$ cat config.mk
export PLATFORM = asap7
export DESIGN_NAME = butterfly_r2_cfg
export DESIGN_NICKNAME = d
export VERILOG_FILES = /design/src/rtl/fft_pkg.sv /design/src/rtl/cmul_sat.sv /design/src/rtl/butterfly_r2_cfg.sv
export SDC_FILE = /design/constraint.sdc
export NUM_CORES = 2
export LEC_CHECK = 0
export ABC_AREA = 1
export BUFFER_PORTS_ARGS = -buffer_cell BUFx2_ASAP7_75t_R
export CORE_AREA = 3 3 37.1 37.3
export CORNER = TC
export CTS_CLUSTER_SIZE = 10
export DETAILED_ROUTE_END_ITERATION = 16
export DIE_AREA = 0 0 40.1 40.3
export GPL_TIMING_DRIVEN = 0
export PLACE_DENSITY = 0.95
export SETUP_SLACK_MARGIN = 50.0
export SLEW_MARGIN = 0
export SYNTH_ARGS = -nofsm -noshare
export SYNTH_HDL_FRONTEND = slang
export SYNTH_HIERARCHICAL = 1
export SYNTH_MINIMUM_KEEP_SIZE = 0
export SYNTH_SLANG_ARGS = --single-unit
$ cat constraint.sdc
# times in ps, capacitances in fF
create_clock -name i_clk -period 3310 [get_ports i_clk]
set_input_delay 496.5 -clock i_clk [delete_from_list [all_inputs] [get_ports i_clk]]
set_output_delay 496.5 -clock i_clk [all_outputs]
set_load 0.5 [all_outputs]
$ cat src/rtl/fft_pkg.sv
// Shared widths, transform direction type and fixed-point helpers for the
// radix-2 FFT datapath. Helpers work on 64-bit sign-extended values.
package fft_pkg;
    localparam int DEFAULT_W = 16;
    localparam int DEFAULT_F = 15;
    localparam int MAXW      = 64;

    typedef enum logic {FWD = 1'b0, INV = 1'b1} fft_dir_e;

    // Clamp a sign-extended value into the signed range of a w-bit word.
    function automatic logic signed [MAXW-1:0] sat_w(input logic signed [MAXW-1:0] v,
                                                     input int w);
        logic signed [MAXW-1:0] hi;
        logic signed [MAXW-1:0] lo;
        hi = (64'sd1 <<< (w - 1)) - 64'sd1;
        lo = -(64'sd1 <<< (w - 1));
        if (v > hi) return hi;
        if (v < lo) return lo;
        return v;
    endfunction

    function automatic logic out_of_range(input logic signed [MAXW-1:0] v, input int w);
        logic signed [MAXW-1:0] hi;
        logic signed [MAXW-1:0] lo;
        hi = (64'sd1 <<< (w - 1)) - 64'sd1;
        lo = -(64'sd1 <<< (w - 1));
        return (v > hi) || (v < lo);
    endfunction

    // Arithmetic right shift with round-half-up.
    function automatic logic signed [MAXW-1:0] rnd_shift(input logic signed [MAXW-1:0] v,
                                                         input int sh);
        if (sh <= 0) return v;
        return (v + (64'sd1 <<< (sh - 1))) >>> sh;
    endfunction
endpackage

$ cat src/rtl/cmul_sat.sv
// Pipelined complex multiplier with optional conjugated second operand;
// the first register holds the rounded, saturated product and its sat flag.
module cmul_sat
    import fft_pkg::*;
#(
    parameter int W       = DEFAULT_W,
    parameter int F       = DEFAULT_F,
    parameter int MUL_LAT = 3
) (
    input  logic              i_clk,
    input  logic              i_rst,
    input  logic              i_en,
    input  logic              i_conj,
    input  logic [0:1][W-1:0] i_a,
    input  logic [0:1][W-1:0] i_b,
    output logic [0:1][W-1:0] o_prod,
    output logic              o_sat
);
    localparam int PW = 2 * W + 1;
    localparam logic signed [W-1:0] MIN_V = {1'b1, {(W-1){1'b0}}};
    localparam logic signed [W-1:0] MAX_V = {1'b0, {(W-1){1'b1}}};

    logic signed [W-1:0]    ar, ai, br, bi, bi_eff;
    logic                   conj_sat;
    logic signed [PW-1:0]   p_re, p_im;
    logic signed [MAXW-1:0] r_re, r_im;
    logic [0:1][W-1:0]      q;
    logic                   q_sat;
    logic [0:1][W-1:0]      prod_pipe [0:MUL_LAT-1];
    logic [MUL_LAT-1:0]     sat_pipe;

    assign ar = i_a[0];
    assign ai = i_a[1];
    assign br = i_b[0];
    assign bi = i_b[1];

    // Negating the most negative twiddle cannot be represented; clamp and flag it.
    always_comb begin
        bi_eff   = bi;
        conj_sat = 1'b0;
        if (i_conj) begin
            if (bi == MIN_V) begin
                bi_eff   = MAX_V;
                conj_sat = 1'b1;
            end else begin
                bi_eff = -bi;
            end
        end
    end

    assign p_re = PW'(ar) * PW'(br) - PW'(ai) * PW'(bi_eff);
    assign p_im = PW'(ar) * PW'(bi_eff) + PW'(ai) * PW'(br);

    assign r_re  = rnd_shift(MAXW'(p_re), F);
    assign r_im  = rnd_shift(MAXW'(p_im), F);
    assign q[0]  = W'(sat_w(r_re, W));
    assign q[1]  = W'(sat_w(r_im, W));
    assign q_sat = conj_sat | out_of_range(r_re, W) | out_of_range(r_im, W);

    always_ff @(posedge i_clk) begin
        if (i_rst) begin
            for (int k = 0; k < MUL_LAT; k++) prod_pipe[k] <= '0;
            sat_pipe <= '0;
        end else if (i_en) begin
            prod_pipe[0] <= q;
            sat_pipe[0]  <= q_sat;
            for (int k = 1; k < MUL_LAT; k++) begin
                prod_pipe[k] <= prod_pipe[k-1];
                sat_pipe[k]  <= sat_pipe[k-1];
            end
        end
    end

    assign o_prod = prod_pipe[MUL_LAT-1];
    assign o_sat  = sat_pipe[MUL_LAT-1];
endmodule

$ cat src/rtl/butterfly_r2_cfg.sv
// Radix-2 DIT butterfly: top = even + W*odd, btm = even - W*odd, with
// per-sample direction and scale/saturate modes, stall and sticky overflow.
module butterfly_r2_cfg
    import fft_pkg::*;
#(
    parameter int W       = DEFAULT_W,
    parameter int F       = W - 1,
    parameter int MUL_LAT = 3
) (
    input  logic              i_clk,
    input  logic              i_rst,
    input  logic              i_en,
    input  logic              i_valid,
    input  logic              i_inv,
    input  logic              i_scale,
    input  logic [0:1][W-1:0] i_even,
    input  logic [0:1][W-1:0] i_odd,
    input  logic [0:1][W-1:0] i_twi,
    input  logic              i_ovf_clr,
    output logic              o_valid,
    output logic [0:1][W-1:0] o_top,
    output logic [0:1][W-1:0] o_btm,
    output logic              o_ovf
);
    fft_dir_e           dir;
    logic [0:1][W-1:0]  prod;
    logic               mul_sat;
    logic [0:1][W-1:0]  even_pipe [0:MUL_LAT-1];
    logic [MUL_LAT-1:0] valid_pipe;
    logic [MUL_LAT-1:0] scale_pipe;
    logic [0:1][W-1:0]  ev;
    logic               sc;
    logic               vl;
    logic [0:1][W-1:0]  res_top, res_btm;
    logic [3:0]         add_ovf;

    assign dir = fft_dir_e'(i_inv);

    cmul_sat #(
        .W       (W),
        .F       (F),
        .MUL_LAT (MUL_LAT)
    ) u_cmul (
        .i_clk  (i_clk),
        .i_rst  (i_rst),
        .i_en   (i_en),
        .i_conj (dir == INV),
        .i_a    (i_odd),
        .i_b    (i_twi),
        .o_prod (prod),
        .o_sat  (mul_sat)
    );

    // Side-band delay lines keep even data and mode bits aligned with the product.
    always_ff @(posedge i_clk) begin
        if (i_rst) begin
            for (int k = 0; k < MUL_LAT; k++) even_pipe[k] <= '0;
            valid_pipe <= '0;
            scale_pipe <= '0;
        end else if (i_en) begin
            even_pipe[0]  <= i_even;
            valid_pipe[0] <= i_valid;
            scale_pipe[0] <= i_scale;
            for (int k = 1; k < MUL_LAT; k++) begin
                even_pipe[k]  <= even_pipe[k-1];
                valid_pipe[k] <= valid_pipe[k-1];
                scale_pipe[k] <= scale_pipe[k-1];
            end
        end
    end

    assign ev = even_pipe[MUL_LAT-1];
    assign sc = scale_pipe[MUL_LAT-1];
    assign vl = valid_pipe[MUL_LAT-1];

    genvar gi;
    generate
        for (gi = 0; gi < 2; gi++) begin : g_comp
            logic signed [W:0]      s_top, s_btm;
            logic signed [MAXW-1:0] x_top, x_btm;

            assign s_top = {ev[gi][W-1], ev[gi]} + {prod[gi][W-1], prod[gi]};
            assign s_btm = {ev[gi][W-1], ev[gi]} - {prod[gi][W-1], prod[gi]};
            assign x_top = MAXW'(s_top);
            assign x_btm = MAXW'(s_btm);

            // Halving cannot overflow, so only full-scale results can saturate.
            assign res_top[gi] = sc ? W'(rnd_shift(x_top, 1)) : W'(sat_w(x_top, W));
            assign res_btm[gi] = sc ? W'(rnd_shift(x_btm, 1)) : W'(sat_w(x_btm, W));
            assign add_ovf[2*gi]   = !sc && out_of_range(x_top, W);
            assign add_ovf[2*gi+1] = !sc && out_of_range(x_btm, W);
        end
    endgenerate

    always_ff @(posedge i_clk) begin
        if (i_rst) begin
            o_valid <= 1'b0;
            o_top   <= '0;
            o_btm   <= '0;
            o_ovf   <= 1'b0;
        end else if (i_en) begin
            o_valid <= vl;
            o_top   <= res_top;
            o_btm   <= res_btm;
            if (vl && (mul_sat || (|add_ovf))) begin
                o_ovf <= 1'b1;
            end else if (i_ovf_clr) begin
                o_ovf <= 1'b0;
            end
        end
    end
endmodule

==> summary by stage <==
Outcome
The flow ran to the end, and the final reports show no timing, DRC or antenna violations.

Final layout
The net count reported at finish is 8688. The area growth from synthesis to layout is 3.63%. The number of fill cells is 4143. The diode insertion count for antenna repair is 0.

In the final layout, the share of cells above drive strength 1 is 26.7%.

Timing
The achievable frequency is 0.536 GHz. The count of pins over their slew limit is 0. The worst clock skew is 13.0 ps.

The actual slew at the worst max-slew pin is 290 ps. After layout, the worst path uses 56.4% of the clock period. The final setup TNS is 0 ps. The number of endpoints with negative hold slack in the final report was 0. The worst path in the final design needs a cycle of 1866 ps, including I/O delays and setup.

Setup repair after global routing left no endpoint under its margin. The total setup violations reported at the end of the flow is 0. The relative slew slack is 9.22%.

Worst setup path
For the worst setup path, the data arrival time is 1944 ps. The startpoint class of the critical path is an input pin. The cell type with the highest occurrence count on the critical path is INVx1_ASAP7_75t_R. For this run, the slowest stage of the critical path takes 102 ps. STA classifies the critical path endpoint as a register. The slowest stage of the critical path belongs to the cell INVx1_ASAP7_75t_R. The reg-to-reg setup timing slack is 2658 ps. In this run the worst path has a maximum fanout of 10. For the worst setup path, the data required time is 3388 ps.

The critical path is of the in2reg type.

Floorplan
The overall die width is 40.1 um. The total area inside the core boundary comes to 1160 um^2. The floorplan step set the die height to 40.3 um.

The effective utilization at floorplan is 69.6%. The overall die area is 1620 um^2. During I/O placement, the number of pins put on the boundary was 169. In this run the core area contains 126 standard-cell rows.

Global routing
The pin count of the biggest net entering global routing is 19. Summed over all layers, the global routing overflow is 0. Global routing used 16.4% of the available tracks. The first global-routing pass estimated 33300 um of wire. The via count of the first global-routing pass came to 60400.

Clocking
The source-to-sink clock delay at the later pin of the worst-skew pair is 102 ps. The total of hold buffers inserted after clock tree synthesis is 0. TritonCTS built the clock tree. After clock tree synthesis, the clock-pin slew on the worst setup and hold paths is 12 ps.

The total of cells resized after clock tree synthesis is 0. The clock net sink count is 267. CTS built an H-tree with a depth of 1. In this run the deepest clock path goes through 3 buffers. The number of buffers created by CTS is 30. Once the clock tree was built, the setup fixing pass inserted 0 buffers. Clock tree synthesis selected as its root buffer the cell BUFx8_ASAP7_75t_R.

Min path
The path class of the tightest hold or removal check is reg2reg.

Synthesis
The mapped netlist covers 806 um^2. Summing the areas of all compound-gate instances in the mapped netlist gives 13.9% of the synthesized area. The count of state elements after synthesis is 267. The synthesized area per cell is 0.109 um^2.

After Yosys synthesis, full adders, half adders and majority gates account for 26.6% of the synthesized area. The top cell type by area accounts for 26.1% of the synthesized area. The synthesized instance count is 7380. Yosys attributes the largest share of cell area to FAx1_ASAP7_75t_R, INVx1_ASAP7_75t_R, XOR2x2_ASAP7_75t_R.

After synthesis, the share of flip-flops with an asynchronous set or reset is 0%. The area share of xor/xnor cells in the synthesized design is 13.3%. Yosys printed 35 warnings.

The dominant combinational cell family by area after synthesis is adder cells. Sequential elements use 9.66% of the synthesized area. After synthesis, the most frequently instantiated cells are INVx1_ASAP7_75t_R, FAx1_ASAP7_75t_R, AND2x2_ASAP7_75t_R. The largest total area in the synthesized netlist belongs to FAx1_ASAP7_75t_R. The number of distinct library cell variants in the gate-level netlist after synthesis is 47.

The library cell with the highest instance count after synthesis is INVx1_ASAP7_75t_R. Summing the areas of all and, or, nand and nor instances in the mapped netlist gives 21.9% of the synthesized area. The number of nets handed over by synthesis was 8515. In the synthesized netlist the dominant register cell turns out to be DFFHQNx1_ASAP7_75t_R.

Job
The count of max-cap constraint violations is 0.

Drt
Summed over all layers, the routed wires come to 22100 um. Using the TritonRoute via totals, the vias-per-cell ratio works out to 7.64. The average wire length per cell after detail routing is 2.80 um. The number of vias after detailed routing is 60100.

The pre-antenna-repair detailed-routing pass consisted of 5 iterations. The number of DRC markers in iteration 0 is 1528. The count of unresolved DRC violations after routing is 0. The number of nets still failing antenna checks after routing is 0.

Placed design
During placement, the flow inserted port buffers numbering 141. The final weighted congestion in routability-driven placement is 0.722. The HPWL after detailed placement is 18900 um.
-- logic make-up (layout without fill, tap and decap cells) --
logic type / after synthesis / count (layout)
xor gates and xnor gates: 666 / 666
and+or+nand+nor: 1937 / 1937
DFF: 267 / 267
buffers and inverters: 2468 / 2641
AOI/OAI and AO/OA: 981 / 981
adders and majority gates: 1061 / 1061
-- layer usage --
| layer | share of wire (%) | vias up | GRT usage, % | wire length, um |
|---|---|---|---|---|
| M7 | 0.39 | - | 0.500 | 85 |
| M6 | 0.63 | 24 | 0.234 | 138 |
| M4 | 19 | 1373 | 7.73 | 4190 |
| M1 | - | 19600 | - | - |
| M3 | 49 | 6736 | 34.2 | 10900 |
| M5 | 10 | 120 | 9.50 | 2240 |
| M2 | 21 | 32300 | 28.4 | 4540 |
-- final timing paths --
path                                                             from                                     to  cells after the start
worst max-delay path                                        i_twi[12]  u_cmul/prod_pipe[0][30]$_SDFFCE_PN0P_                     38
worst min-delay path             u_cmul/prod_pipe[0][6]$_SDFFCE_PN0P_  u_cmul/prod_pipe[0][38]$_SDFFCE_PN0P_                      1
worst max register to register  u_cmul/prod_pipe[0][74]$_SDFFCE_PN0P_                     o_ovf$_SDFFE_PP0P_                     16
worst min register to register   u_cmul/prod_pipe[0][6]$_SDFFCE_PN0P_  u_cmul/prod_pipe[0][38]$_SDFFCE_PN0P_                      1
-- area by class of cell --
cell class | instances | area [um^2] | area share [%]
clock buffer | 31 | 9.39 | 1.12
clock inverter | 1 | 0.379 | 0.0454
timing repair buffer | 141 | 10.3 | 1.23
buffer | 331 | 24.8 | 2.96
sequential | 267 | 77.9 | 9.32
multi-input combinational | 4645 | 610 | 73.0
tap | 316 | 9.21 | 1.10
inverter | 2137 | 93.7 | 11.2
-- metrics by stage --
step	setup slack, ps	util [%]	cells	hold WS, ps	area (um^2)
final	1444	72.1	7869	50.5	836
after global routing	1412	72.1	7869	53.6	836
after CTS	1468	72.1	7869	50.2	836
after detailed placement	1373	71.2	7837	52.3	826
after global placement	1396	71.2	7837	52.0	826
after floorplan	1606	-	7380	50.0	806
-- layout by cell type, fill, tap and decap left out, types with 13 or more instances in the layout --
cell                  count
AO21x1_ASAP7_75t_R      266
NOR2x1_ASAP7_75t_R      546
XOR2x2_ASAP7_75t_R      551
NAND3x1_ASAP7_75t_R      28
OAI21x1_ASAP7_75t_R     127
XNOR2x2_ASAP7_75t_R     111
MAJx2_ASAP7_75t_R        29
AO32x1_ASAP7_75t_R       85
INVx1_ASAP7_75t_R      2123
AND3x1_ASAP7_75t_R       48
OR2x2_ASAP7_75t_R        25
OAI22x1_ASAP7_75t_R      71
NOR3x1_ASAP7_75t_R       13
FAx1_ASAP7_75t_R       1032
AND2x2_ASAP7_75t_R      670
NAND2x2_ASAP7_75t_R      16
OR3x1_ASAP7_75t_R        16
AOI21x1_ASAP7_75t_R     156
NAND2x1_ASAP7_75t_R     540
DFFHQNx1_ASAP7_75t_R    267
BUFx2_ASAP7_75t_R       457
OA21x2_ASAP7_75t_R       68
AO22x1_ASAP7_75t_R      171
BUFx16f_ASAP7_75t_R      27
-- worst max-delay path, delay by kind of cell --
family                   cells  cell delay [ps]
AO/OA/AOI/OAI                8              193
AND/OR/NAND/NOR              8              262
buffers and inverters       12              407
adder cells (fa/ha/maj)      8              468
XOR/XNOR                     2               93
-- flip-flops by register name, summed over array words and instances, names as in the netlist --
signal,flops
u_cmul/prod_pipe,96
o_btm,32
o_valid,1
u_cmul/sat_pipe,3
scale_pipe,3
o_top,32
o_ovf,1
valid_pipe,3
even_pipe,96
Power is not shown: default switching activity piles up to over one toggle a cycle in this logic, so the estimate is an artifact.
